### src/rtl/mean_filter_pkg.sv
// Shared definitions for the mean-filter pipeline: frame sequencer states and
// default timing geometry used by the RTL and the filter testbenches.
package mean_filter_pkg;

    localparam int DEF_DW    = 8;
    localparam int DEF_H_ACT = 4;
    localparam int DEF_V_ACT = 2;
    localparam int DEF_V_BP  = 8;
    localparam int DEF_H_GAP = 5;
    localparam int DEF_V_FP  = 3;
    localparam int DEF_V_GAP = 30;
    localparam int DEF_CW    = 12;

    typedef enum logic [2:0] {
        S_IDLE,
        S_VBP,
        S_ACTIVE,
        S_HGAP,
        S_VFP,
        S_VGAP
    } frame_state_t;

    // States during which the field sync is asserted.
    function automatic logic in_field(input frame_state_t s);
        return (s == S_VBP) || (s == S_ACTIVE) || (s == S_HGAP) || (s == S_VFP);
    endfunction

endpackage

### src/rtl/seg_counter.sv
// Loadable down-counter that times one frame segment; tc flags the final
// cycle of a segment that was loaded with its length in cycles.
module seg_counter
    import mean_filter_pkg::*;
#(
    parameter int CW = DEF_CW
) (
    input  logic          clk,
    input  logic          rst,
    input  logic          load,
    input  logic [CW-1:0] value,
    output logic          tc
);

    logic [CW-1:0] r_count;

    always_ff @(posedge clk) begin
        if (rst) begin
            r_count <= '0;
        end else if (load) begin
            r_count <= value;
        end else if (r_count != '0) begin
            r_count <= r_count - 1'b1;
        end
    end

    assign tc = (r_count == CW'(1));

endmodule

### src/rtl/mean_filter_frame_ctrl.sv
// Frame sequencer for the mean filter: generates vsync/hsync/pixel timing,
// pops pixels from the upstream source and flags source underflow.
module mean_filter_frame_ctrl
    import mean_filter_pkg::*;
#(
    parameter int DW    = DEF_DW,
    parameter int H_ACT = DEF_H_ACT,
    parameter int V_ACT = DEF_V_ACT,
    parameter int V_BP  = DEF_V_BP,
    parameter int H_GAP = DEF_H_GAP,
    parameter int V_FP  = DEF_V_FP,
    parameter int V_GAP = DEF_V_GAP,
    parameter int CW    = DEF_CW
) (
    input  logic          clk,
    input  logic          rst,
    input  logic          start,
    output logic          busy,
    output logic          done,
    input  logic          src_valid,
    input  logic [DW-1:0] src_data,
    output logic          src_ready,
    output logic          dout_vsync,
    output logic          dout_hsync,
    output logic [DW-1:0] dout,
    output logic          underflow
);

    localparam logic [CW-1:0] L_H_ACT = CW'(H_ACT);
    localparam logic [CW-1:0] L_V_ACT = CW'(V_ACT);
    localparam logic [CW-1:0] L_V_BP  = CW'(V_BP);
    localparam logic [CW-1:0] L_H_GAP = CW'(H_GAP);
    localparam logic [CW-1:0] L_V_FP  = CW'(V_FP);
    localparam logic [CW-1:0] L_V_GAP = CW'(V_GAP);

    frame_state_t  r_state;
    frame_state_t  w_state_next;
    logic          w_load;
    logic [CW-1:0] w_load_val;
    logic          w_tc;
    logic [CW-1:0] r_lines_left;
    logic          w_last_line;
    logic          w_start_acc;

    logic          r_vsync;
    logic          r_hsync;
    logic          r_busy;
    logic          r_done;
    logic [DW-1:0] r_dout;
    logic          r_underflow;

    seg_counter #(
        .CW(CW)
    ) u_seg (
        .clk  (clk),
        .rst  (rst),
        .load (w_load),
        .value(w_load_val),
        .tc   (w_tc)
    );

    assign w_last_line = (r_lines_left <= CW'(1));
    assign w_start_acc = (r_state == S_IDLE) && start;

    always_comb begin
        w_state_next = r_state;
        w_load       = 1'b0;
        w_load_val   = '0;
        case (r_state)
            S_IDLE: begin
                if (start) begin
                    w_state_next = S_VBP;
                    w_load       = 1'b1;
                    w_load_val   = L_V_BP;
                end
            end
            S_VBP: begin
                if (w_tc) begin
                    w_state_next = S_ACTIVE;
                    w_load       = 1'b1;
                    w_load_val   = L_H_ACT;
                end
            end
            S_ACTIVE: begin
                if (w_tc) begin
                    w_load = 1'b1;
                    if (w_last_line) begin
                        w_state_next = S_VFP;
                        w_load_val   = L_V_FP;
                    end else begin
                        w_state_next = S_HGAP;
                        w_load_val   = L_H_GAP;
                    end
                end
            end
            S_HGAP: begin
                if (w_tc) begin
                    w_state_next = S_ACTIVE;
                    w_load       = 1'b1;
                    w_load_val   = L_H_ACT;
                end
            end
            S_VFP: begin
                if (w_tc) begin
                    w_state_next = S_VGAP;
                    w_load       = 1'b1;
                    w_load_val   = L_V_GAP;
                end
            end
            S_VGAP: begin
                if (w_tc) begin
                    w_state_next = S_IDLE;
                end
            end
            default: begin
                w_state_next = S_IDLE;
            end
        endcase
    end

    // Pop one cycle ahead so the registered pixel lines up with hsync.
    assign src_ready = !rst && (w_state_next == S_ACTIVE);

    always_ff @(posedge clk) begin
        if (rst) begin
            r_state      <= S_IDLE;
            r_lines_left <= '0;
            r_vsync      <= 1'b0;
            r_hsync      <= 1'b0;
            r_busy       <= 1'b0;
            r_done       <= 1'b0;
            r_dout       <= '0;
            r_underflow  <= 1'b0;
        end else begin
            r_state <= w_state_next;
            r_vsync <= in_field(w_state_next);
            r_hsync <= (w_state_next == S_ACTIVE);
            r_busy  <= (w_state_next != S_IDLE);
            r_done  <= (r_state == S_VFP) && (w_state_next == S_VGAP);
            r_dout  <= (src_ready && src_valid) ? src_data : '0;

            if (w_start_acc) begin
                r_lines_left <= L_V_ACT;
            end else if ((r_state == S_ACTIVE) && w_tc && !w_last_line) begin
                r_lines_left <= r_lines_left - 1'b1;
            end

            if (w_start_acc) begin
                r_underflow <= 1'b0;
            end else if (src_ready && !src_valid) begin
                r_underflow <= 1'b1;
            end
        end
    end

    assign dout_vsync = r_vsync;
    assign dout_hsync = r_hsync;
    assign busy       = r_busy;
    assign done       = r_done;
    assign dout       = r_dout;
    assign underflow  = r_underflow;

endmodule

### config.mk
export PLATFORM = ihp-sg13g2
export DESIGN_NAME = mean_filter_frame_ctrl
export DESIGN_NICKNAME = d
export VERILOG_FILES = /design/src/rtl/mean_filter_pkg.sv /design/src/rtl/seg_counter.sv /design/src/rtl/mean_filter_frame_ctrl.sv
export SDC_FILE = /design/constraint.sdc
export NUM_CORES = 1
export LEC_CHECK = 0
export ABC_AREA = 1
export ABC_CLOCK_PERIOD_IN_PS = 2620
export BUFFER_PORTS_ARGS = -buffer_cell sg13g2_buf_2
export CAP_MARGIN = 20
export CORE_MARGIN = 20
export CORE_UTILIZATION = 30
export DETAILED_ROUTE_END_ITERATION = 7
export SLEW_MARGIN = 20
export SYNTH_ARGS = -nofsm -noshare
export SYNTH_HDL_FRONTEND = slang
export SYNTH_SLANG_ARGS = --single-unit
export TNS_END_PERCENT = 5
### constraint.sdc
create_clock -name clk -period 2.62 [get_ports clk]
set_input_delay 0 -clock clk [delete_from_list [all_inputs] [get_ports clk]]
set_output_delay 0 -clock clk [all_outputs]
set_load 0.01 [all_outputs]
; Word-level counts from Yosys, hierarchy flattened
; Cells that the tools add are included.
[totals]
out_inout_bits = 14
word_cells = 67
reg_bits = 40
[op_classes]
bitwise = 1
reduce_logical = 22
addsub = 2
order_cmp = 1
muxes = 20
eq_ne = 11
[ops]
columns = operator, count
row1 = $mux W3, 9
row2 = $mux W12, 2
row3 = $sub A12 B1 Y12 const B, 2
row4 = $pmux W5 S4, 1
row5 = $pmux W3 S5, 1
row6 = $eq A12 B1 Y1 const B, 1
row7 = $eq A3 B2 Y1 const B, 4
row8 = $eq A3 B3 Y1 const B, 4
row9 = $le A12 B1 Y1 const B, 1
row10 = $reduce_bool A12 Y1, 1
row11 = $logic_and A1 B1 Y1, 7
row12 = $eq A3 B1 Y1 const B, 2
row13 = $reduce_or A2 Y1, 3
row14 = $mux W5, 1
row15 = $mux W2, 2
row16 = $mux W4, 1
row17 = $reduce_bool A2 Y1, 2
row18 = $reduce_or A4 Y1, 1
row19 = $logic_not A1 Y1, 3
row20 = $logic_not A3 Y1, 1
row21 = $logic_or A1 B1 Y1, 3
row22 = $reduce_bool A3 Y1, 1
row23 = $mux W1, 2
row24 = $pmux W1 S2, 1
row25 = $not A1 Y1, 1

; Longest topological paths before layout
; Gate-level depths: netlist of run 1.
[logic_depth]
word_depth = 9
depth_mapped = 13
ltp_nobuf = 13

; Hierarchy
; From an unflattened synthesis of run 1, not the netlist that was laid out.
[hier_totals]
cells_unflattened = 270
hier_area_um2 = 3859.2
[by_module_without_submodules]
columns = module, area_per_inst_um2, seq_area_each_um2, cells_per_inst, n_inst
row1 = mean_filter_frame_ctrl, 2560.1, 1371.7, 173, 1
row2 = seg_counter, 1299.1, 587.9, 97, 1

; Least setup slack after synthesis of run 1
; Ideal clock, no wire load.
[synth_timing]
path_type = reg-to-reg
startpoint = register u_seg.r_count[2]
endpoint = register r_lines_left[11]
arrival_time_ns = 1.164
slack_ns = 1.338
period_less_slack_ns = 1.282
stages_incl_launch_ff = 13
required_ns = 2.502
path_cell_list = dfrbpq_1 > nor2_2 > nand2_2 > nor2_2 > nand3_1 > nor3_2 > nand2_2 > inv_2 > nand2_2 > nor2_2 > nand2_1 > nor2_1 > nor2_1
[synth_between]
elab_chain_cells = 3
[synth_rtl]
columns = item, line
row1 = "start, declared", seg_counter.sv:15  ; logic [CW-1:0] r_count;
row2 = "start signal, assigned", seg_counter.sv:21  ; r_count <= value;
row3 = "start signal, assigned", seg_counter.sv:23  ; r_count <= r_count - 1'b1;
row4 = $eq A12 B1 Y1, seg_counter.sv:27  ; assign tc = (r_count == CW'(1));
row5 = $logic_and A1 B1 Y1 (2 in series), mean_filter_frame_ctrl.sv:144  ; end else if ((r_state == S_ACTIVE) && w_tc && !w_last_line) begin
row6 = "end signal, assigned", mean_filter_frame_ctrl.sv:145  ; r_lines_left <= r_lines_left - 1'b1;
row7 = "end, declared", mean_filter_frame_ctrl.sv:41  ; logic [CW-1:0] r_lines_left;
; Every way passes these cells.
; A chain may end at the register's enable or synchronous reset.

; Final worst setup path of run 1
[layout_timing]
startpoint = register r_lines_left[4]
endpoint = output src_ready
[layout_between]
elab_chain_cells = 6
[layout_rtl]
columns = item, line
row1 = $le A12 B1 Y1, mean_filter_frame_ctrl.sv:62  ; assign w_last_line = (r_lines_left <= CW'(1));
row2 = $mux W3, mean_filter_frame_ctrl.sv:87  ; if (w_last_line) begin
row3 = $mux W3, mean_filter_frame_ctrl.sv:85  ; if (w_tc) begin
row4 = $pmux W3 S5, mean_filter_frame_ctrl.sv:69  ; case (r_state)
row5 = $eq A3 B2 Y1, mean_filter_frame_ctrl.sv:122  ; assign src_ready = !rst && (w_state_next == S_ACTIVE);
row6 = $logic_and A1 B1 Y1, mean_filter_frame_ctrl.sv:122
row7 = "end, declared", mean_filter_frame_ctrl.sv:22  ; output logic src_ready,
; Every way passes these cells.

==> run_results.csv, run 1 <==
group,metric,value,unit
outcome,run_status,"completed",
power_and_ir_drop,ir_drop,0.00643,V
synth,avgSynthCellArea,15.1,µm²
sta,fin_tns_setup,0,ns
drt,drc,0,
drt,dr.pass1.iters,4,
sta,fin_crit,1.57,ns
power_and_ir_drop,power_frac_seq,59.5,%
floorplanning,taps,0,
floorplanning,pin_count,26,
finish,area_growth,22.6,%
sta,clock_skew,0.00239,ns
cts,htreeDepth,3,
worst_setup_path,setup.worst_path.class,"reg -> out",
finish,nets,337,
global_route,grt-ovfl-total,0,
synth,yosysWarnings,1,
global_route,track_usage,3.71,%
synth,syn_area,0.00358,mm²
finish,multiInputGateArea,0.00138,mm²
cts,clock_sinks,40,
sta,hold_violations,0,
drt,wl_metal3,2.50,mm
floorplanning,initial_core_util,31.1,%
sta,setup_violations,0,
floorplanning,std_cell_rows,28,
drt,wire_per_inst,17.7,µm
cts,worstSkewPairLatency,0.23,ns
global_route,grt_pass1_wl,9.09,mm
worst_setup_path,crit_required,2.62,ns
sta,worst_slack,1.05,ns
finish,drive_gt1_share,16.1,%
global_route,grt_max_degree,9,
floorplanning,core_area,0.0115,mm²
drt,vias,1593,
synth,synth_seq_cells,40,
drt,drtAntennaViolNets,0,
power_and_ir_drop,p_per_area,376,mW/mm²
drt,wl_metal2,3.12,mm
synth,synth_cells,238,
sta,slew_headroom,90.2,%
cts,cts_buffers,9,
finish,antennaDiodeCount,0,
power_and_ir_drop,pwr-share-clk,15.5,%
sta,fmax,637,MHz
synth,yosys.area.top_type,"dfrbpq_1",
sta,drv_slew,0,
sta,worst_pin_slew,0.246,ns
worst_setup_path,arrival,1.57,ns
drt,post_drt_via_cell_ratio,4.93,
job,maxCapViolCount,0,
power_and_ir_drop,intPower,1.24,mW
drt,route.metal4.wl,87,µm
power_and_ir_drop,p_leak,457,nW
cts,clock_path_buffers,2,
synth,yosysUniqueCellTypes,23,
place,port_buffers,25,
cts,cts-root-buf,"buf_4",
synth,ys_seq_area_share,54.7,%
cts,cts.clk_slew.worst_paths,0.04,ns
finish,fill_cells,765,
drt,dr.first_iter.drc_count,64,
synth,yosys-top-cells-area,"dfrbpq_1, nand2_1, nor2_1",
worst_setup_path,critPathMaxFanout,7,
place,dp_hpwl,4.47,mm
global_route,grt_antenna_before_repair,0,
power_and_ir_drop,swShare,25.1,%
cts,ctsResizeCount,0,
floorplanning,die_w,149,µm
sta,timing.final.crit_share,59.9,%
power_and_ir_drop,combPwrFrac,25.0,%
floorplanning,die_h,149,µm
finish,finish.instance_area,0.00439,mm²
sta,rsz0062_at_grt,"false",
finish,seqCellArea,0.00196,mm²
worst_hold_path,hold_class,"in -> reg",
finish,fin_util,38.1,%
place,place_area,0.00412,mm²
floorplanning,die_area,0.0223,mm²
worst_setup_path,ff2ff_setup_slack,1.16,ns
place,dpl_worst_slack,1.16,ns
place,gp_congestion,0.511,
worst_setup_path,end_kind,"output port",
cts,cts_tree,"done",
drt,wl,5.70,mm
synth,yosys.area.top_type_share,54.7,%
sta,drv_fanout,0,
worst_setup_path,cp-start-kind,"register",
global_route,grt_pass1_vias,1640,
power_and_ir_drop,p_sw,0.414,mW
final cells by class:
| cell class | count | share of cell area [%] |
|---|---|---|
| tie | 40 | 6.61 |
| multi-input combinational | 156 | 31.5 |
| sequential | 40 | 44.6 |
| clock buffer | 9 | 2.97 |
| timing repair buffer | 39 | 9.33 |
| inverter | 39 | 4.96 |
synth_stat cells:
cell type / count
a21o_1: 1
a21oi_1: 20
and3_1: 2
buf_1: 2
dfrbpq_1: 40
inv_1: 36
inv_2: 3
nand2_1: 34
nand2_2: 5
nand2b_1: 3
nand3_1: 4
nand3b_1: 1
nor2_1: 34
nor2_2: 6
nor2b_1: 6
nor2b_2: 1
nor3_1: 20
nor3_2: 3
o21ai_1: 9
or2_1: 1
tiehi: 1
xnor2_1: 4
xor2_1: 2
worst max-delay path: stages, from the launching register on:
cell	delay, ns
dfrbpq_1	0.22
nor2_1	0.07
nand2_1	0.14
nor3_1	0.21
nor3_2	0.11
nor3_2	0.19
nand2_2	0.12
buf_1	0.15
inv_1	0.05
buf_2	0.08
power groups by stage:
stage	Clock [mW]	Sequential, mW	Combinational [mW]
finish	0.256	0.982	0.412
global route	0.292	0.987	0.468
CTS	0.268	0.983	0.413
detailed placement	0	0.994	0.402
global placement	0	0.992	0.398
floorplan	0	0.988	0.319
placed cells by master (no fill, tap or decap), drive strengths merged, types with 4 or more instances in the layout:
| cell type | netlist | layout |
|---|---|---|
| dlygate4sd3 | 0 | 9 |
| nand2 | 39 | 39 |
| o21ai | 9 | 9 |
| tiehi | 1 | 40 |
| nor3 | 23 | 23 |
| xnor2 | 4 | 4 |
| nor2b | 7 | 7 |
| nand3 | 4 | 4 |
| dfrbpq | 40 | 40 |
| inv | 39 | 39 |
| a21oi | 20 | 20 |
| buf | 2 | 39 |
| nor2 | 40 | 40 |
routing by layer:
metal	GRT usage (%)	share of wire, %	vias to the layer above
Metal5	0	0	-
Metal4	0	1.5	0
Metal3	6.01	44	19
Metal2	9.21	55	665
Metal1	-	-	909
worst paths after layout:
kind	from	endpoint	cells past startpoint
min	src_valid	dout[3]$_SDFF_PP0_	3
max reg2reg	u_seg.r_count[2]$_SDFFE_PP0P_	r_lines_left[11]$_SDFFE_PP0P_	13
max	r_lines_left[4]$_SDFFE_PP0P_	src_ready	9
min reg2reg	r_lines_left[11]$_SDFFE_PP0P_	r_lines_left[11]$_SDFFE_PP0P_	2
metrics by stage:
stage                     hold slack, ns  cells  total power, mW
after CTS                        0.00980    323             1.66
after detailed placement           0.155    305             1.40
after floorplan                   0.0866    277             1.31
final                             0.0148    323             1.65
after global routing             0.00345    323             1.75
after global placement             0.149    305             1.39
cells by family after synthesis:
kind of cell	synth area share (%)
simple gates	28.5
buf+inv	6.48
flops	54.7
compound gates	7.70
xor+xnor	2.43
other cells	0.203
state kept, by name, summed over array words and instances, names as in the netlist:
signal and flops:
u_seg.r_count 12, done 1, dout 8, dout_vsync 1, r_lines_left 12, busy 1
r_state 3, dout_hsync 1, underflow 1
what timing repair did:
| action | in CTS | in global routing |
|---|---|---|
| setup buffers | 0 | 0 |
| hold buffers | 9 | 0 |
| endpoints found under the hold margin | 10 | 0 |
(Power assumes the default switching activity.)
==> run 2, diff against run 1 <==
--- a/config.mk
+++ b/config.mk
@@ -6,7 +6,7 @@
 export NUM_CORES = 1
 export LEC_CHECK = 0
 export ABC_AREA = 1
-export ABC_CLOCK_PERIOD_IN_PS = 2620
+export ABC_CLOCK_PERIOD_IN_PS = 1400
 export BUFFER_PORTS_ARGS = -buffer_cell sg13g2_buf_2
 export CAP_MARGIN = 20
 export CORE_MARGIN = 20
==> constraint.sdc (replaced) <==
create_clock -name clk -period 1.4 [get_ports clk]
set_input_delay 0 -clock clk [delete_from_list [all_inputs] [get_ports clk]]
set_output_delay 0 -clock clk [all_outputs]
set_load 0.01 [all_outputs]
==> run 2 against run 1 <==
  * Register-to-register slack lost 1.1 ns
  * Global-route usage grew 0.21 points
  * Critical path depth grew 6
  * Wire length grew 10%
  * Critical endpoint is now dout_vsync$_SDFF_PP0_
==> run_results.csv, run 2 (synthesized netlist as in run 1, its figures left out) <==
group,metric,value,unit
outcome,run_status,"completed",
worst_setup_path,crit_required,1.51,ns
finish,finish.instance_area,0.00473,mm²
finish,drive_gt1_share,23.1,%
floorplanning,die_w,149,µm
sta,drv_fanout,0,
worst_setup_path,crit_family,"simple AND/OR/NAND/NOR gates",
finish,seqCellArea,0.00197,mm²
worst_setup_path,arrival,1.48,ns
drt,wl,6.30,mm
worst_setup_path,end_kind,"register",
worst_setup_path,max_stage_delay,0.19,ns
power_and_ir_drop,finalPower,3.22,mW
sta,fin_tns_setup,0,ns
cts,clock_sinks,40,
sta,timing.final.crit_share,98.2,%
cts,clock_path_buffers,2,
place,place_area,0.00417,mm²
sta,fmax,727,MHz
global_route,grt_pass1_vias,1684,
cts,cts_tree,"done",
finish,area_growth,32.1,%
sta,fin_crit,1.38,ns
finish,final_common_cell,"tiehi",
power_and_ir_drop,p_leak,441,nW
sta,rsz0062_at_grt,"true",
floorplanning,core_area,0.0115,mm²
drt,drtAntennaViolNets,0,
global_route,grt_pass1_wl,9.44,mm
sta,hold_violations,0,
worst_setup_path,timing.critical_path.slowest_stage_cell,"dfrbpq_2",
drt,dr.pass1.iters,4,
power_and_ir_drop,ir_drop,0.00958,V
sta,slew_headroom,91.4,%
place,gp_congestion,0.510,
floorplanning,std_cell_rows,28,
finish,fill_cells,753,
drt,vias,1700,
worst_setup_path,path_cells,"nor2_2 > nand2_2 > nor2_2 > nand3_1 > buf_1 > buf_1 > buf_1 > buf_1 > nor2_2 > inv_2 > nor2b_2 > nor2b_2 > nor2_2 > nor3_2 > nor2_1",
place,dp_hpwl,4.47,mm
global_route,grt_antenna_before_repair,0,
job,maxCapViolCount,0,
drt,drc,0,
place,dpl_worst_slack,0.0265,ns
drt,wire_per_inst,17.9,µm
finish,antennaDiodeCount,0,
floorplanning,taps,0,
cts,cts-root-buf,"buf_4",
place,port_buffers,25,
power_and_ir_drop,p_per_area,681,mW/mm²
global_route,grt_max_degree,9,
cts,worstSkewPairLatency,0.23,ns
finish,nets,365,
cts,htreeDepth,3,
sta,clock_skew,0.00381,ns
sta,worst_slack,0.0245,ns
worst_setup_path,cp-start-kind,"register",
floorplanning,pin_count,26,
floorplanning,die_h,149,µm
worst_setup_path,setup.worst_path.class,"reg -> reg",
sta,setup_violations,0,
finish,layout_common_cells,"tiehi, dfrbpq_1, inv_1, nand2_1, nor2_1",
drt,post_drt_via_cell_ratio,4.84,
worst_hold_path,hold_class,"in -> reg",
sta,worst_pin_slew,0.216,ns
cts,cts.clk_slew.worst_paths,0.04,ns
drt,dr.first_iter.drc_count,74,
sta,drv_slew,0,
floorplanning,initial_core_util,31.1,%
global_route,grt-ovfl-total,0,
floorplanning,die_area,0.0223,mm²
worst_setup_path,ff2ff_setup_slack,0.02,ns
cts,cts_buffers,9,
worst_setup_path,path_buf_inv,5,
global_route,track_usage,3.91,%
worst_setup_path,critPathMaxFanout,3,
finish,multiInputGateArea,0.00145,mm²
## run 2: cell types whose count changed in the layout (fill, tap and decap cells not counted), sizes merged
cell / before / now
dlygate4sd3: 9 / 10
buf: 39 / 66
## run 2: worst min-delay path, stage by stage
cell and delay [ns]:
buf_2 0.06, nand3_1 0.10, nand3_1 0.10, nor2_1 0.06
## run 2: worst paths after layout
check / start / end / cells after the start
max: u_seg.r_count[8]$_SDFFE_PP0P_ / dout_vsync$_SDFF_PP0_ / 15
min: start / r_lines_left[11]$_SDFFE_PP0P_ / 4
max reg2reg: u_seg.r_count[8]$_SDFFE_PP0P_ / dout_vsync$_SDFF_PP0_ / 15
min reg2reg: r_lines_left[11]$_SDFFE_PP0P_ / r_lines_left[11]$_SDFFE_PP0P_ / 2
## run 2: metrics by stage
step / instances / hold slack [ns] / utilization [%]
2_1_floorplan: 277 / 0.0866 / -
3_3_place_gp: 312 / 0.150 / 36.1
4_1_cts: 339 / 0.140 / 39.4
6_report: 351 / 0.150 / 41.0
5_1_grt: 351 / 0.149 / 41.0
3_5_place_dp: 312 / 0.149 / 36.1
## run 2: per-layer routing
metal	part of all wire [%]	routed length, µm	vias up	global-route usage (%)
Metal5	0	0	-	0
Metal4	2.0	126	0	0
Metal3	41	2550	19	6.39
Metal2	57	3620	716	9.65
Metal1	-	-	965	-
## run 2: layout make-up
type	count	area share [%]
Tie cell	40	6.13
Timing Repair Buffer	67	14.0
Inverter	39	4.87
Clock buffer	9	2.76
Multi-Input combinational cell	156	30.7
Sequential cell	40	41.6
## run 2: where the power goes
group	internal [mW]	switching, mW
combinational	0.370	0.518
sequential	1.79	0.0680
clock	0.235	0.245
total	2.39	0.831
## run 2: timing repair
item / CTS / global route
setup endpoints to repair: 1 / 22
pin swaps: 4 / 8
hold buffers: 10 / 0
gates resized for setup: 5 / 27
endpoints found under the hold margin: 10 / 0
setup buffers: 8 / 12
==> run 3, diff against run 2 <==
--- a/config.mk
+++ b/config.mk
@@ -6,14 +6,14 @@
 export NUM_CORES = 1
 export LEC_CHECK = 0
 export ABC_AREA = 1
-export ABC_CLOCK_PERIOD_IN_PS = 1400
+export ABC_CLOCK_PERIOD_IN_PS = 1600
 export BUFFER_PORTS_ARGS = -buffer_cell sg13g2_buf_2
 export CAP_MARGIN = 20
 export CORE_MARGIN = 20
 export CORE_UTILIZATION = 30
 export DETAILED_ROUTE_END_ITERATION = 7
+export SKIP_CTS_REPAIR_TIMING = 1
 export SLEW_MARGIN = 20
 export SYNTH_ARGS = -nofsm -noshare
 export SYNTH_HDL_FRONTEND = slang
 export SYNTH_SLANG_ARGS = --single-unit
-export TNS_END_PERCENT = 5
==> constraint.sdc (replaced) <==
create_clock -name clk -period 1.6 [get_ports clk]
set_input_delay 0 -clock clk [delete_from_list [all_inputs] [get_ports clk]]
set_output_delay 0 -clock clk [all_outputs]
set_load 0.01 [all_outputs]
==> run 3 against run 2 <==
  * Global-route usage decreased by 0.29 points
  * Critical path depth decreased by 2
  * Non-clock buffer count decreased by 20
  * Cell area decreased by 5.1%
  * Via count decreased by 5.1%
  * Clock power decreased by 13%
  * Maximum frequency decreased by 4.0%
  * Total power decreased by 15%
  * Sequential share of layout area increased by 2.1 points
  * Flip-flop and latch count unchanged
==> run_results.csv, run 3 (synthesized netlist as in run 1, its figures left out) <==
group,metric,value,unit
outcome,run_status,"completed",
worst_hold_path,hold_class,"in -> reg",
drt,vias,1613,
sta,slew_headroom,89.8,%
global_route,grt_pass1_wl,8.98,mm
floorplanning,die_h,149,µm
global_route,grt_use_metal2,8.93,%
drt,dr.pass1.iters,4,
place,placed_cells,306,
finish,antennaDiodeCount,0,
sta,clock_skew,0.00363,ns
power_and_ir_drop,p_per_area,607,mW/mm²
worst_hold_path,hold_depth,4,
sta,fin_tns_setup,0,ns
drt,drtAntennaViolNets,0,
worst_setup_path,path_cells,"nor2_2 > nand2_2 > nor2_2 > nand3_1 > nor3_2 > buf_1 > nand2_2 > inv_2 > nand2_2 > nor2_2 > nand2_1 > nor2_1 > nor2_1",
finish,final_cell_count_no_fill,331,
worst_setup_path,end_kind,"register",
floorplanning,die_w,149,µm
finish,final_common_cell,"tiehi",
worst_setup_path,setup.worst_path.class,"reg -> reg",
power_and_ir_drop,power_frac_seq,59.2,%
worst_setup_path,crit_required,1.71,ns
drt,wire_per_inst,16.8,µm
finish,fin_util,38.9,%
global_route,grt_antenna_before_repair,0,
finish,drive_gt1_share,17.2,%
floorplanning,core_area,0.0115,mm²
sta,timing.final.crit_share,89.5,%
global_route,grt_use_metal4,0,%
cts,cts_buffers,9,
worst_setup_path,critPathMaxFanout,5,
cts,cts.clk_slew.worst_paths,0.04,ns
power_and_ir_drop,ir_drop,0.00577,V
floorplanning,initial_core_util,31.1,%
place,dpl_worst_slack,0.151,ns
drt,post_drt_via_cell_ratio,4.87,
global_route,metal3_usage,5.91,%
power_and_ir_drop,swShare,25.0,%
cts,clock_path_buffers,2,
cts,worstSkewPairLatency,0.22,ns
sta,worst_pin_slew,0.255,ns
worst_setup_path,reg2reg_depth,13,
job,maxCapViolCount,0,
floorplanning,taps,0,
cts,cts-root-buf,"buf_4",
finish,finish.instance_area,0.00449,mm²
place,gp_congestion,0.516,
worst_setup_path,timing.critical_path.slowest_stage_cell,"dfrbpq_1",
drt,dr.first_iter.drc_count,68,
worst_setup_path,cp-start-kind,"register",
drt,drc,0,
global_route,top_usage_layer,"Metal2",
power_and_ir_drop,intPower,2.04,mW
place,dp_hpwl,4.20,mm
cts,cts_tree,"done",
worst_setup_path,max_stage_delay,0.20,ns
sta,drv_fanout,0,
finish,area_growth,25.3,%
sta,hold_violations,0,
cts,htreeDepth,3,
floorplanning,std_cell_rows,28,
sta,drv_slew,0,
power_and_ir_drop,combPwrFrac,25.5,%
floorplanning,die_area,0.0223,mm²
global_route,grt-ovfl-total,0,
place,place_area,0.00412,mm²
global_route,grt_pass1_vias,1626,
worst_setup_path,arrival,1.54,ns
sta,setup_violations,0,
power_and_ir_drop,pwr-share-clk,15.3,%
sta,fmax,698,MHz
global_route,track_usage,3.62,%
sta,worst_slack,0.168,ns
floorplanning,pin_count,26,
global_route,grt_max_degree,9,
power_and_ir_drop,p_leak,455,nW
cts,clock_sinks,40,
finish,nets,345,
sta,fin_crit,1.43,ns
drt,wl,5.56,mm
place,port_buffers,25,
finish,layout_common_cells,"tiehi, dfrbpq_1, inv_1",
power_and_ir_drop,p_sw,0.681,mW
sta,rsz0062_at_grt,"false",
[run 3: cell count changes in the layout (fill, tap and decap cells not counted), sizes merged]
cell | previous run | this run
buf | 66 | 46
[run 3: final cells by class]
class	count	area [µm²]
Clock buffer	9	131
Fill cell	757	7040
Inverter	39	218
Multi-Input combinational cell	156	1400
Sequential cell	40	1960
Tie cell	40	290
Timing Repair Buffer	47	494
[run 3: worst max-delay path: cells and delay by family, from the launching register on]
family | cells | cell delay (ns)
DFF | 1 | 0.20
and+or+nand+nor | 11 | 0.94
buffers and inverters | 2 | 0.19
[run 3: path summary, 6_finish.rpt]
path / to / from / slack [ns]
hold reg to reg: r_lines_left[11]$_SDFFE_PP0P_ / r_lines_left[11]$_SDFFE_PP0P_ / 0.29
setup / recovery: r_lines_left[11]$_SDFFE_PP0P_ / u_seg.r_count[2]$_SDFFE_PP0P_ / 0.17
hold / removal: r_lines_left[11]$_SDFFE_PP0P_ / start / 0.15
setup reg to reg: r_lines_left[11]$_SDFFE_PP0P_ / u_seg.r_count[2]$_SDFFE_PP0P_ / 0.17
[run 3: per-layer routing]
metal | wire length (µm) | up-vias
Metal2 | 3110 | 673
Metal1 | - | 926
Metal5 | 0 | -
Metal3 | 2380 | 14
Metal4 | 75 | 0
[run 3: per-stage QoR]
stage	hold WS, ns	total power, mW
after CTS	-0.0884	2.72
after global placement	0.150	2.29
after floorplan	0.0866	2.14
after detailed placement	0.152	2.30
after global routing	0.152	2.89
final	0.150	2.73
[run 3: power by group through the flow]
stage / Sequential (mW) / Combinational (mW) / Clock, mW
after floorplan: 1.62 / 0.522 / 0
after global placement: 1.62 / 0.669 / 0
after detailed placement: 1.63 / 0.671 / 0
after CTS: 1.61 / 0.676 / 0.437
after global routing: 1.62 / 0.787 / 0.479
final: 1.61 / 0.694 / 0.417
